`src/rtl/m706.sv`:
```
`default_nettype none
// ============================================================================
// Module   : m706
// Purpose  : Asynchronous serial teletype receiver driven by the m452 8x-baud
//            square wave; optional 2-of-3 vote per bit via M706_MAJORITY_EN.
// Revision : 1.0
// ============================================================================
module m706 #(
    parameter int DATA_BITS = 8
) (
    input  logic       clk,
    input  logic       reset,
    input  logic       tick_8x,
    input  logic       serial_in,
    input  logic       flag_clr,
    output logic [7:0] data,
    output logic       flag,
    output logic       framing_err,
    output logic       overrun,
    output logic       busy
);

    localparam logic [2:0] c_ST_IDLE      = 3'd0;
    localparam logic [2:0] c_ST_START     = 3'd1;
    localparam logic [2:0] c_ST_DATA      = 3'd2;
    localparam logic [2:0] c_ST_STOP      = 3'd3;
    localparam logic [2:0] c_ST_WAIT_MARK = 3'd4;

    localparam int         c_ALIGN    = 8 - DATA_BITS;
    localparam logic [2:0] c_LAST_BIT = 3'(DATA_BITS - 1);

    // Phase values (before increment) at which a bit is decided, and the
    // phase reloaded on start acceptance so data centres land on wrap.
`ifdef M706_MAJORITY_EN
    localparam logic [2:0] c_START_DEC    = 3'd4;
    localparam logic [2:0] c_BIT_DEC      = 3'd0;
    localparam logic [2:0] c_START_RELOAD = 3'd1;
`else
    localparam logic [2:0] c_START_DEC    = 3'd3;
    localparam logic [2:0] c_BIT_DEC      = 3'd7;
    localparam logic [2:0] c_START_RELOAD = 3'd0;
`endif

    logic       r_rx_meta, r_rx;
    logic       r_tk_meta, r_tk_sync, r_tk_prev, r_tick;
    logic [2:0] r_state;
    logic [2:0] r_phase;
    logic [2:0] r_bitcnt;
    logic [7:0] r_shift;
    logic [7:0] r_data;
    logic       r_flag, r_ferr, r_overrun;
    logic       w_bit;

    always_ff @(posedge clk) begin
        if (reset) begin
            r_rx_meta <= 1'b1;
            r_rx      <= 1'b1;
            r_tk_meta <= 1'b0;
            r_tk_sync <= 1'b0;
            r_tk_prev <= 1'b0;
            r_tick    <= 1'b0;
        end else begin
            r_rx_meta <= serial_in;
            r_rx      <= r_rx_meta;
            r_tk_meta <= tick_8x;
            r_tk_sync <= r_tk_meta;
            r_tk_prev <= r_tk_sync;
            r_tick    <= r_tk_sync & ~r_tk_prev;
        end
    end

`ifdef M706_MAJORITY_EN
    // Two-deep history of rx at consecutive ticks; at centre+1 these hold
    // the centre-1 and centre samples.
    logic r_v0, r_v1;

    always_ff @(posedge clk) begin
        if (reset) begin
            r_v0 <= 1'b1;
            r_v1 <= 1'b1;
        end else if (r_tick) begin
            r_v0 <= r_v1;
            r_v1 <= r_rx;
        end
    end

    assign w_bit = (r_v0 & r_v1) | (r_v0 & r_rx) | (r_v1 & r_rx);
`else
    assign w_bit = r_rx;
`endif

    always_ff @(posedge clk) begin
        if (reset) begin
            r_state   <= c_ST_IDLE;
            r_phase   <= 3'd0;
            r_bitcnt  <= 3'd0;
            r_shift   <= 8'd0;
            r_data    <= 8'd0;
            r_flag    <= 1'b0;
            r_ferr    <= 1'b0;
            r_overrun <= 1'b0;
        end else begin
            if (flag_clr) begin
                r_flag    <= 1'b0;
                r_overrun <= 1'b0;
            end
            if (r_tick) begin
                r_phase <= r_phase + 3'd1;
                case (r_state)
                    c_ST_IDLE: begin
                        r_phase <= 3'd0;
                        if (!r_rx) r_state <= c_ST_START;
                    end
                    c_ST_START: begin
                        if (r_phase == c_START_DEC) begin
                            if (w_bit) begin
                                r_state <= c_ST_IDLE;
                            end else begin
                                r_phase  <= c_START_RELOAD;
                                r_bitcnt <= 3'd0;
                                r_state  <= c_ST_DATA;
                            end
                        end
                    end
                    c_ST_DATA: begin
                        if (r_phase == c_BIT_DEC) begin
                            r_shift  <= {w_bit, r_shift[7:1]};
                            r_bitcnt <= r_bitcnt + 3'd1;
                            if (r_bitcnt == c_LAST_BIT) r_state <= c_ST_STOP;
                        end
                    end
                    c_ST_STOP: begin
                        if (r_phase == c_BIT_DEC) begin
                            // Load overrides a coincident flag_clr.
                            r_data <= r_shift >> c_ALIGN;
                            r_flag <= 1'b1;
                            r_ferr <= ~w_bit;
                            if (r_flag && !flag_clr) r_overrun <= 1'b1;
                            r_state <= w_bit ? c_ST_IDLE : c_ST_WAIT_MARK;
                        end
                    end
                    c_ST_WAIT_MARK: begin
                        if (r_rx) r_state <= c_ST_IDLE;
                    end
                    default: r_state <= c_ST_IDLE;
                endcase
            end
        end
    end

    assign data        = r_data;
    assign flag        = r_flag;
    assign framing_err = r_ferr;
    assign overrun     = r_overrun;
    assign busy        = (r_state != c_ST_IDLE);

endmodule
`default_nettype wire

```
`config.mk`:
```
export PLATFORM = ihp-sg13g2
export DESIGN_NAME = m706
export DESIGN_NICKNAME = d
export VERILOG_FILES = /design/src/rtl/m706.sv
export SDC_FILE = /design/constraint.sdc
export NUM_CORES = 1
export LEC_CHECK = 0
export BUFFER_PORTS_ARGS = -buffer_cell sg13g2_buf_2
export CELL_PAD_IN_SITES_DETAIL_PLACEMENT = 0
export CELL_PAD_IN_SITES_GLOBAL_PLACEMENT = 1
export CORE_MARGIN = 25
export CORE_UTILIZATION = 25
export DETAILED_ROUTE_END_ITERATION = 12
export GPL_ROUTABILITY_DRIVEN = 0
export PLACE_DENSITY_LB_ADDON = 0.1
export SETUP_SLACK_MARGIN = 0.4
export SYNTH_ARGS = -nofsm -noshare
export SYNTH_HDL_FRONTEND = slang
export SYNTH_SLANG_ARGS = --single-unit
```
`constraint.sdc`:
```
create_clock -name clk -period 1.81 [get_ports clk]
set_clock_uncertainty 0.2 [all_clocks]
set_input_delay 0.0905 -clock clk [delete_from_list [all_inputs] [get_ports clk]]
set_output_delay 0.0905 -clock clk [all_outputs]
set_load 0.02 [all_outputs]
```
# == Word level (Yosys, flattened, before mapping) ==
# Cells that the tools add are included.
# totals
wordCells,67
in_bits,5
ff_bits,34
# op_classes
n_eq_ne,14
bitwise,3
reduce_logical,9
addsub,2
n_mux,25
# op_table
cell,count
$mux W3,12
$pmux W3 S5,1
$ne A2 B2 Y1 const B,7
$pmux W3 S2,2
$eq A3 B2 Y1 const B,3
$eq A3 B3 Y1 const B,3
$mux W1,9
$reduce_and A7 Y1,1
$add A3 B1 Y3 const B,2
$reduce_and A3 Y1,2
$reduce_and A5 Y1,1
$eq A3 B1 Y1 const B,1
$logic_not A3 Y1,1
$reduce_bool A3 Y1,1
$mux W2,1
$not A1 Y1,2
$reduce_bool A2 Y1,1
$and A1 B1 Y1,1
$logic_and A1 B1 Y1,1
$logic_not A1 Y1,1

# == Longest topological paths before layout ==
# Gate-level depths: netlist (run 1).
# logic_depth
ltp_word,6
ltp_mapped,7
ltp_nobuf,5

# == Worst setup path before layout (run 1) ==
# Ideal clock, no wire load.
# synth_timing
path_type,reg2reg
from,reg r_state[1]
to,reg r_shift[6]
slack_ps,579
arrival_ps,905
path_buffers,2
t_required_ps,1484
path_stages_with_launch,8
path_cell_list,dfrbpq_1 buf_8 nor2b_2 nand2_2 nor3_2 buf_8 nand2b_1 a21oi_1
# synth_between
elab_chain_len,2
# synth_rtl
item,line,text
start: declaration,46,logic [2:0] r_state;
start signal: assignment,94,r_state <= c_ST_IDLE;
start signal: assignment,112,if (!r_rx) r_state <= c_ST_START;
start signal: assignment,117,r_state <= c_ST_IDLE;
$eq A3 B2 Y1,109,case (r_state)
$reduce_and A3 Y1 (no source line),n/a,
end signal: assignment,127,"r_shift <= {w_bit, r_shift[7:1]};"
end: declaration,49,logic [7:0] r_shift;
# No other way between the ends.
# A chain may end at the register's enable or synchronous reset.

# == Worst setup path after layout (run 1) ==
# layout_timing
from,reg r_state[0]
to,out busy
# layout_between
elab_chain_len,1
# layout_rtl
item,line,text
$reduce_bool A3 Y1,155,assign busy = (r_state != c_ST_IDLE);
end: declaration,20,output logic busy
# No other way between the ends.

==> run metrics, run 1 <==
status=finished, final reports clean; fin nets=248; sw frac=16.0%; clock buffer depth=2; RSZ-0062 raised after global routing=true; IO Port Bufs=16; die width=159 µm; WP data arrival=1.04 ns; clock power share=26.6%; combinational share of power=3.9%; core area=11400 µm²; Worst-Margin Slew=0.288 ns; Well Taps=0; R2R cell count=7; total detailed-routing wirelength=5.19 mm; Setup TNS=0 ns; gr usage total=3.07%; row cnt=28; crit path launch=r_state[0]; CP required=1.52 ns; Worst Hold Class=flip-flop to flip-flop; Synth Area per Inst=17.0 µm²; FF+latch count, synth=34; crit path kind=flip-flop to output pin; Slew Limit Fails=0; largest net degree at the start of global routing=9; CTS sink count=34; pwr dens=411 nW/µm²; Lkg Pwr=495 nW; overall power=1.47 mW; clock root cell=buf_4; startpoint types=flip-flop; total CTS buffers=9; Setup-failing EPs final=0; Achievable Freq=0.752 GHz; initial DRC count=58; worst skew pair latency=0.24 ns; drt first pass iters=4; total grt overflow=0; flop2flop setup slack=0.49 ns; Most used DFF post-synth=dfrbpq_1; fill count=800; pins over their fanout limit=0; Die Y=159 µm; Tcrit/Tclk final=73.5%; placed cell area=3280 µm²; Yosys Warn Count=1; Flop pwr share=69.5%; P&R area growth vs syn=21.6%; end of the critical path=busy; Sw Pwr=0.236 mW; post-synthesis cell area=2940 µm²; initial antenna violation count=0; maximum VDD drop=3.72 mV; Worst-path clk slew=0.05 ns; Final Critical Period=1.33 ns; reg-to-reg startpoint=r_state[1]; DRC Markers=0; first-pass GRT wire length=8.42 mm; DRT antenna net count=0; Ports=17; Final Cell Area=3580 µm²; CTS tree=built; internal power=1.24 mW; full die area=25100 µm²; Post-DP HPWL=3.77 mm; Antenna Diode Count=0; maxcap violations=0; via count=1309; vias in the first global route=1354; crit-path max FO=7; endpoints failing hold=0; worst r2r dst=r_state[1]; Via density=5.30; relative slew slack=88.5%; initial core utilization=25.7%; critical path endpoint category=output pin; routed len/inst=21.0 µm; Mapped Cells=173; htree depth=3; share of post-route cells with drive strength above 1=17.0%; Seq/Total Area, Yosys=56.6%; Yosys cell types=30
-- flip-flops by register name (all words and copies together) (netlist names) --
name         cells
data             8
flag             1
r_rx             1
r_bitcnt         3
r_rx_meta        1
overrun          1
r_shift          8
r_tk_sync        1
r_tk_meta        1
r_tick           1
r_state          3
r_phase          3
framing_err      1
r_tk_prev        1
-- metrics by stage --
stage	setup WS (ns)	std cells	util, %	hold WS (ns)
4_1_cts	0.421	247	31.2	0.0375
3_5_place_dp	0.348	223	28.7	0.0183
6_report	0.480	247	31.3	0.0333
2_1_floorplan	0.579	206	-	-0.0508
3_3_place_gp	0.399	223	28.7	0.0166
5_1_grt	0.394	247	31.3	0.0513
-- power by group through the flow --
stage	clock, mW	sequential [mW]	combinational (mW)
final	0.391	1.02	0.0577
after global routing	0.446	1.02	0.0648
after CTS	0.409	1.02	0.0558
after detailed placement	0	1.03	0.0465
after global placement	0	1.03	0.0449
after floorplan	0	1.03	0.0389
-- timing repair --
action | 4_1_cts | 5_1_grt
resized for setup | 2 | 8
endpoints found under the hold margin | 9 | 0
setup buffers | 4 | 0
pin swaps | 1 | 1
hold buffers | 5 | 0
setup endpoints to repair | 11 | 19
-- logic make-up (layout without fill, tap and decap cells) --
| group | count (synthesis) | in the layout | synth area share (%) |
|---|---|---|---|
| buffers and inverters | 17 | 58 | 5.73 |
| other | 1 | 34 | 0.247 |
| XOR/XNOR | 1 | 1 | 0.493 |
| flip-flops | 34 | 34 | 56.6 |
| AND/OR/NAND/NOR | 85 | 85 | 25.4 |
| AO/OA/AOI/OAI | 35 | 35 | 11.5 |
-- cells in the mapped netlist, types with 2 or more instances --
cell / n / area (µm²)
nand2b_1: 10 / 90.7
o21ai_1: 2 / 18.1
a22oi_1: 4 / 43.4
nor2b_1: 7 / 63.5
nand2_2: 2 / 21.8
nand2_1: 28 / 203
nor2_1: 9 / 65.3
a21oi_1: 26 / 236
or2_1: 4 / 36.3
inv_1: 7 / 38.1
nand4_1: 2 / 21.8
nor3_1: 6 / 54.4
nand3b_1: 3 / 38.1
dfrbpq_1: 34 / 1670
buf_1: 5 / 36.3
buf_8: 3 / 70.8
nand3_1: 8 / 72.6
-- worst min-delay path by stage --
| stage | startpoint | endpoint | cells after the start |
|---|---|---|---|
| 4_1_cts | r_tk_prev | r_tick | 1 |
| 2_1_floorplan | flag_clr | overrun | 1 |
| 3_5_place_dp | flag_clr | overrun | 2 |
| 6_report | r_tk_prev | r_tick | 1 |
| 3_3_place_gp | flag_clr | overrun | 2 |
| 5_1_grt | r_tk_prev | r_tick | 1 |
-- per-layer routing --
layer	wire [µm]	up-vias	global-route usage [%]	share of wire, %
Metal3	2280	29	4.92	44
Metal1	-	718	-	-
Metal5	0	-	0	0
Metal4	170	0	0	3.3
Metal2	2730	562	7.64	53
-- area by class of cell --
class	count	area (µm²)	area share (%)
clock buffer	9	131	3.65
multi-input combinational	121	1100	30.9
inverter	7	38.1	1.06
sequential	34	1670	46.8
clock inverter	6	32.7	0.913
tie	34	247	6.90
timing repair buffer	36	352	9.84
-- placed cells by master (no fill, tap or decap), drive strengths merged --
cell | Yosys | layout
a21oi | 27 | 27
dlygate4sd3 | 0 | 5
nand4 | 2 | 2
nor2 | 9 | 9
a22oi | 4 | 4
inv | 7 | 13
tiehi | 1 | 34
a221oi | 1 | 1
and2 | 1 | 1
nand2b | 10 | 10
o21ai | 2 | 2
a21o | 1 | 1
and4 | 1 | 1
nand2 | 30 | 30
or3 | 1 | 1
buf | 10 | 40
xor2 | 1 | 1
or2 | 4 | 4
nor3 | 7 | 7
nand3b | 3 | 3
and3 | 1 | 1
nor2b | 8 | 8
nand3 | 8 | 8
dfrbpq | 34 | 34
-- worst max-delay path: stages, from the launching register on --
cell      delay (ns)
dfrbpq_1        0.21
buf_2           0.12
nor3_1          0.27
inv_1           0.09
buf_2           0.11
No activity file was read; power rests on OpenSTA's default activity.
==> run 2, diff against run 1 <==
ABC_AREA = 1   (was not set)
clock period = 1.2 ns   (was 1.81 ns; I/O delays follow)
==> run metrics, run 2 <==
fill count=716; status=finished with violations; row cnt=27; end of the critical path=data[2]; Seq/Total Area, Yosys=58.8%; count leader, synth=dfrbpq_1; drt first pass iters=2; total CTS buffers=9; gr usage total=3.06%; initial antenna violation count=0; Setup-failing EPs final=0; IO Port Bufs=16; maximum VDD drop=4.53 mV; Metal3 track demand over resource=4.77%; Via density=4.71; Ports=17; crit path launch=r_phase[2]; vias in the first global route=1347; Core Util, Final=38.0%; post-synth top area cell=dfrbpq_1; Post-DP HPWL=3.76 mm; top cells by count, synth=dfrbpq_1 (34), nand2_1 (21), o21ai_1 (21); startpoint types=flip-flop; RSZ-0062 raised after global routing=true; P&R area growth vs syn=44.7%; Worst-Margin Slew=0.208 ns; DR WL Metal3=2.09 mm; DRC Markers=0; total grt overflow=0; fin nets=273; maxcap violations=0; Hold WS=-0.212 ns; commonest non-fill, non-tap cells in the layout=tiehi (34), buf_1 (27), o21ai_1 (21); Yosys cell types=21; Metal4 Use GR=0%; Slew Limit Fails=0; wl on Metal2=2.98 mm; flop2flop setup slack=0.01 ns; Tcrit/Tclk final=99.1%; violated checks=hold timing; Lkg Pwr=436 nW; Final Critical Period=1.19 ns; reg-to-reg startpoint=r_phase[2]; Antenna Diode Count=0; overall power=2.19 mW; worst skew pair latency=0.23 ns; endpoints failing hold=7; via count=1282; CTS sink count=34; Mapped Cells=172; Metal2 Track Usage GR=7.82%; relative slew slack=91.7%; pwr dens=535 nW/µm²; Die Y=156 µm; post-synthesis cell area=2830 µm²; die width=156 µm; most used routing layer=Metal2; Synth top area share=58.8%; critical path endpoint category=flip-flop; CTS Hold Buffers Added=3; clock buffer depth=2; Synth Area per Inst=16.5 µm²; FF+latch count, synth=34; CP required=1.11 ns; first-pass GRT wire length=7.95 mm; largest net degree at the start of global routing=9; multi-input logic area=1100 µm²; htree depth=3; initial core utilization=26.3%; Worst Hold Class=input pin to flip-flop; crit-path max FO=8; share of post-route cells with drive strength above 1=36.4%; Setup TNS=0 ns; CTS tree=built; crit path kind=flip-flop to flip-flop; pins over their fanout limit=0; ranking of synthesized cells by area=dfrbpq_1 (59%), o21ai_1 (6.7%), a21oi_1 (6.1%), nand2_1 (5.4%), nor2_1 (4.1%); full die area=24500 µm²; Reg area=1700 µm²; initial DRC count=31; Well Taps=0; Metal4 wire len=14 µm; Yosys Warn Count=1; most common cell after layout, fill and taps aside=tiehi; Worst-path clk slew=0.04 ns; worst r2r dst=data[2]; clock root cell=buf_4; WP data arrival=1.10 ns; R2R cell count=8; DRT antenna net count=0; Achievable Freq=0.841 GHz; total detailed-routing wirelength=5.09 mm; core area=10800 µm²; routed len/inst=18.7 µm; Most used DFF post-synth=dfrbpq_1
-- run 2: changes by cell type after synthesis, moves of 4 or more --
| cell | change |
|---|---|
| o21ai_1 | +19 |
| a21oi_1 | -7 |
| inv_1 | +11 |
| nand2_1 | -7 |
| nand2b_1 | -7 |
| nor2_2 | +5 |
| nor2_1 | +7 |
| nor2b_1 | -4 |
| a22oi_1 | -4 |
| or2_1 | -4 |
-- run 2: final cells by class --
class,instances,share of cell area (%)
clock buffers,9,3.19
clock inverters,6,0.797
inverters,21,3.37
multi-input cells,111,26.9
flip-flops and latches,34,41.5
tie cells,34,6.02
repair buffers,57,18.2
-- run 2: worst max-delay path, stage by stage (launching register included) --
cell	delay [ns]
dfrbpq_2	0.20
nand3_1	0.11
buf_1	0.10
nor2_2	0.09
nand2_2	0.09
inv_4	0.05
buf_8	0.09
o21ai_1	0.07
a21oi_2	0.06
-- run 2: where the power goes --
group	switching (mW)	total [mW]	internal (mW)
Combinational	0.0428	0.0712	0.0284
Sequential	0.00341	1.54	1.54
Clock	0.290	0.580	0.290
-- run 2: kinds of logic after synthesis --
kind of cell,Yosys count,share of synthesized area [%]
and+or+nand+nor,70,20.8
other,1,0.256
DFF,34,58.8
AOI/OAI and AO/OA,40,12.8
buffers and inverters,26,6.79
xor gates and xnor gates,1,0.513
-- run 2: stage by stage --
step / instance area [µm²] / hold slack [ns] / worst slack [ns] / std cells
floorplan: 3210 / -0.0873 / 0.115 / 205
global placement: 3450 / 0.0131 / 0.0373 / 233
detailed placement: 3450 / 0.0158 / 0.00929 / 233
CTS: 3930 / -0.216 / 0.0303 / 261
global route: 4100 / -0.221 / -0.0691 / 272
finish: 4100 / -0.212 / 0.0113 / 272
-- run 2: metal layers --
metal | part of all wire [%] | up-vias
Metal2 | 59 | 527
Metal4 | 0.28 | 0
Metal5 | 0 | -
Metal3 | 41 | 8
Metal1 | - | 747
-- run 2: worst min-delay path by stage --
stage	slack, ns	endpoint	from	depth (start not counted)
finish	-0.21	r_tk_meta	reset	2
global route	-0.22	r_tk_meta	reset	2
CTS	-0.22	r_tk_meta	reset	2
detailed placement	0.02	r_tk_meta	tick_8x	2
global placement	0.01	r_tk_meta	tick_8x	2
floorplan	-0.09	r_bitcnt[1]	reset	1
-- run 2: timing repair --
| action | in CTS | in global routing |
|---|---|---|
| pin swaps | 9 | 8 |
| endpoints found under the setup margin | 38 | 40 |
| setup buffers | 10 | 11 |
| endpoints found under the hold margin | 10 | 7 |
| resized for setup | 28 | 15 |
==> run 3, diff against run 2 <==
==> constraint.sdc (replaced) <==
create_clock -name clk -period 1.2 [get_ports clk]
set_clock_uncertainty 0.2 [all_clocks]
set_input_delay 0.06 -clock clk [delete_from_list [all_inputs] [get_ports clk]]
set_output_delay 0.06 -clock clk [all_outputs]
set_load 0.1 [all_outputs]
==> run metrics, run 3 (synthesis gave the netlist of run 2 again) <==
Post-DP HPWL=3.79 mm; total detailed-routing wirelength=5.41 mm; placed cell area=3440 µm²; vias in the first global route=1442; crit path kind=flip-flop to flip-flop; placed cell count=238; drt first pass iters=4; Final Cell Area=4450 µm²; DRC Markers=0; core area=10800 µm²; Ports=17; Setup TNS=0 ns; initial core utilization=26.3%; pins over their fanout limit=0; Antenna Diode Count=0; Worst-Margin Slew=0.192 ns; IO Port Bufs=16; via count=1366; Via density=4.73; Well Taps=0; hold depth=5; maximum VDD drop=5.16 mV; P&R area growth vs syn=57.1%; row cnt=27; status=finished with violations; Worst-path clk slew=0.04 ns; clock buffer depth=2; Setup-failing EPs final=0; maxcap violations=0; largest net degree at the start of global routing=9; RSZ-0062 raised after global routing=true; crit-path max FO=4; initial DRC count=35; non-filler cells, final=289; fill count=698; CTS sink count=34; WP data arrival=1.09 ns; fin nets=290; first-pass GRT wire length=8.63 mm; Lkg Pwr=424 nW; Achievable Freq=0.844 GHz; gr usage total=3.27%; die width=156 µm; startpoint types=flip-flop; most common cell after layout, fill and taps aside=buf_1; dpl ws=-0.0587 ns; share of post-route cells with drive strength above 1=32.5%; CP required=1.11 ns; routed len/inst=18.7 µm; endpoints failing hold=5; pwr dens=493 nW/µm²; R2R cell count=8; initial antenna violation count=0; Worst Hold Class=input pin to flip-flop; relative slew slack=92.3%; worst skew pair latency=0.23 ns; clock root cell=buf_4; Final WS setup=0.0151 ns; critical path endpoint category=flip-flop; violated checks=hold timing; Slew Limit Fails=0; Die Y=156 µm; total CTS buffers=9; full die area=24500 µm²; htree depth=3; Final Critical Period=1.18 ns; Tcrit/Tclk final=98.7%; Core Util, Final=41.3%; overall power=2.19 mW; total grt overflow=0; CTS tree=built; commonest non-fill, non-tap cells in the layout=buf_1 (40), tiehi (34), o21ai_1 (21); DRT antenna net count=0; Hold WS=-0.0416 ns
==> run 3: cell types whose count changed in the layout (fill, tap and decap cells not counted), sizes merged <==
cell / previous run / this run
buf: 63 / 79
dlygate4sd3: 3 / 4
==> run 3: final timing paths <==
path              slack [ns]           to        from
hold / removal         -0.04      data[5]       reset
setup / recovery        0.02  r_bitcnt[0]  r_phase[0]
hold reg to reg         0.04       r_tick   r_tk_prev
setup reg to reg        0.02  r_bitcnt[0]  r_phase[0]
==> run 3: layout make-up <==
type,instances,area [µm²],share of cell area [%]
Clock buffer,9,131,2.94
Clock inverter,6,32.7,0.734
Inverter,21,142,3.18
Multi-Input combinational cell,111,1060,23.7
Sequential cell,34,1700,38.2
Tie cell,34,247,5.55
Timing Repair Buffer,74,1140,25.7
==> run 3: timing repair <==
item / 4_1_cts / 5_1_grt
setup endpoints to repair: 40 / 40
resized for setup: 61 / 10
pin swaps: 10 / 8
hold endpoints to repair: 12 / 5
hold buffers: 3 / 1
setup buffers: 18 / 14
==> run 3: power by group <==
group          switching, mW  internal, mW
Sequential           0.00268          1.54
Clock                  0.286         0.290
Combinational         0.0463        0.0312
Total                  0.335          1.86
==> run 3: per-layer routing <==
metal	wire, µm	global-route usage, %	part of all wire [%]	vias to the layer above
Metal1	-	-	-	783
Metal2	3060	8.26	57	567
Metal3	2300	5.19	43	16
Metal4	44	0	0.81	0
Metal5	0	0	0	-
==> run 3: critical path, cell delays in order (launching register included) <==
cell and delay (ns):
dfrbpq_2 0.20, nand3_1 0.12, buf_2 0.11, o21ai_1 0.08, buf_2 0.11, nand2_2 0.08
nor2_2 0.08, nor2_2 0.04, nor2_2 0.05
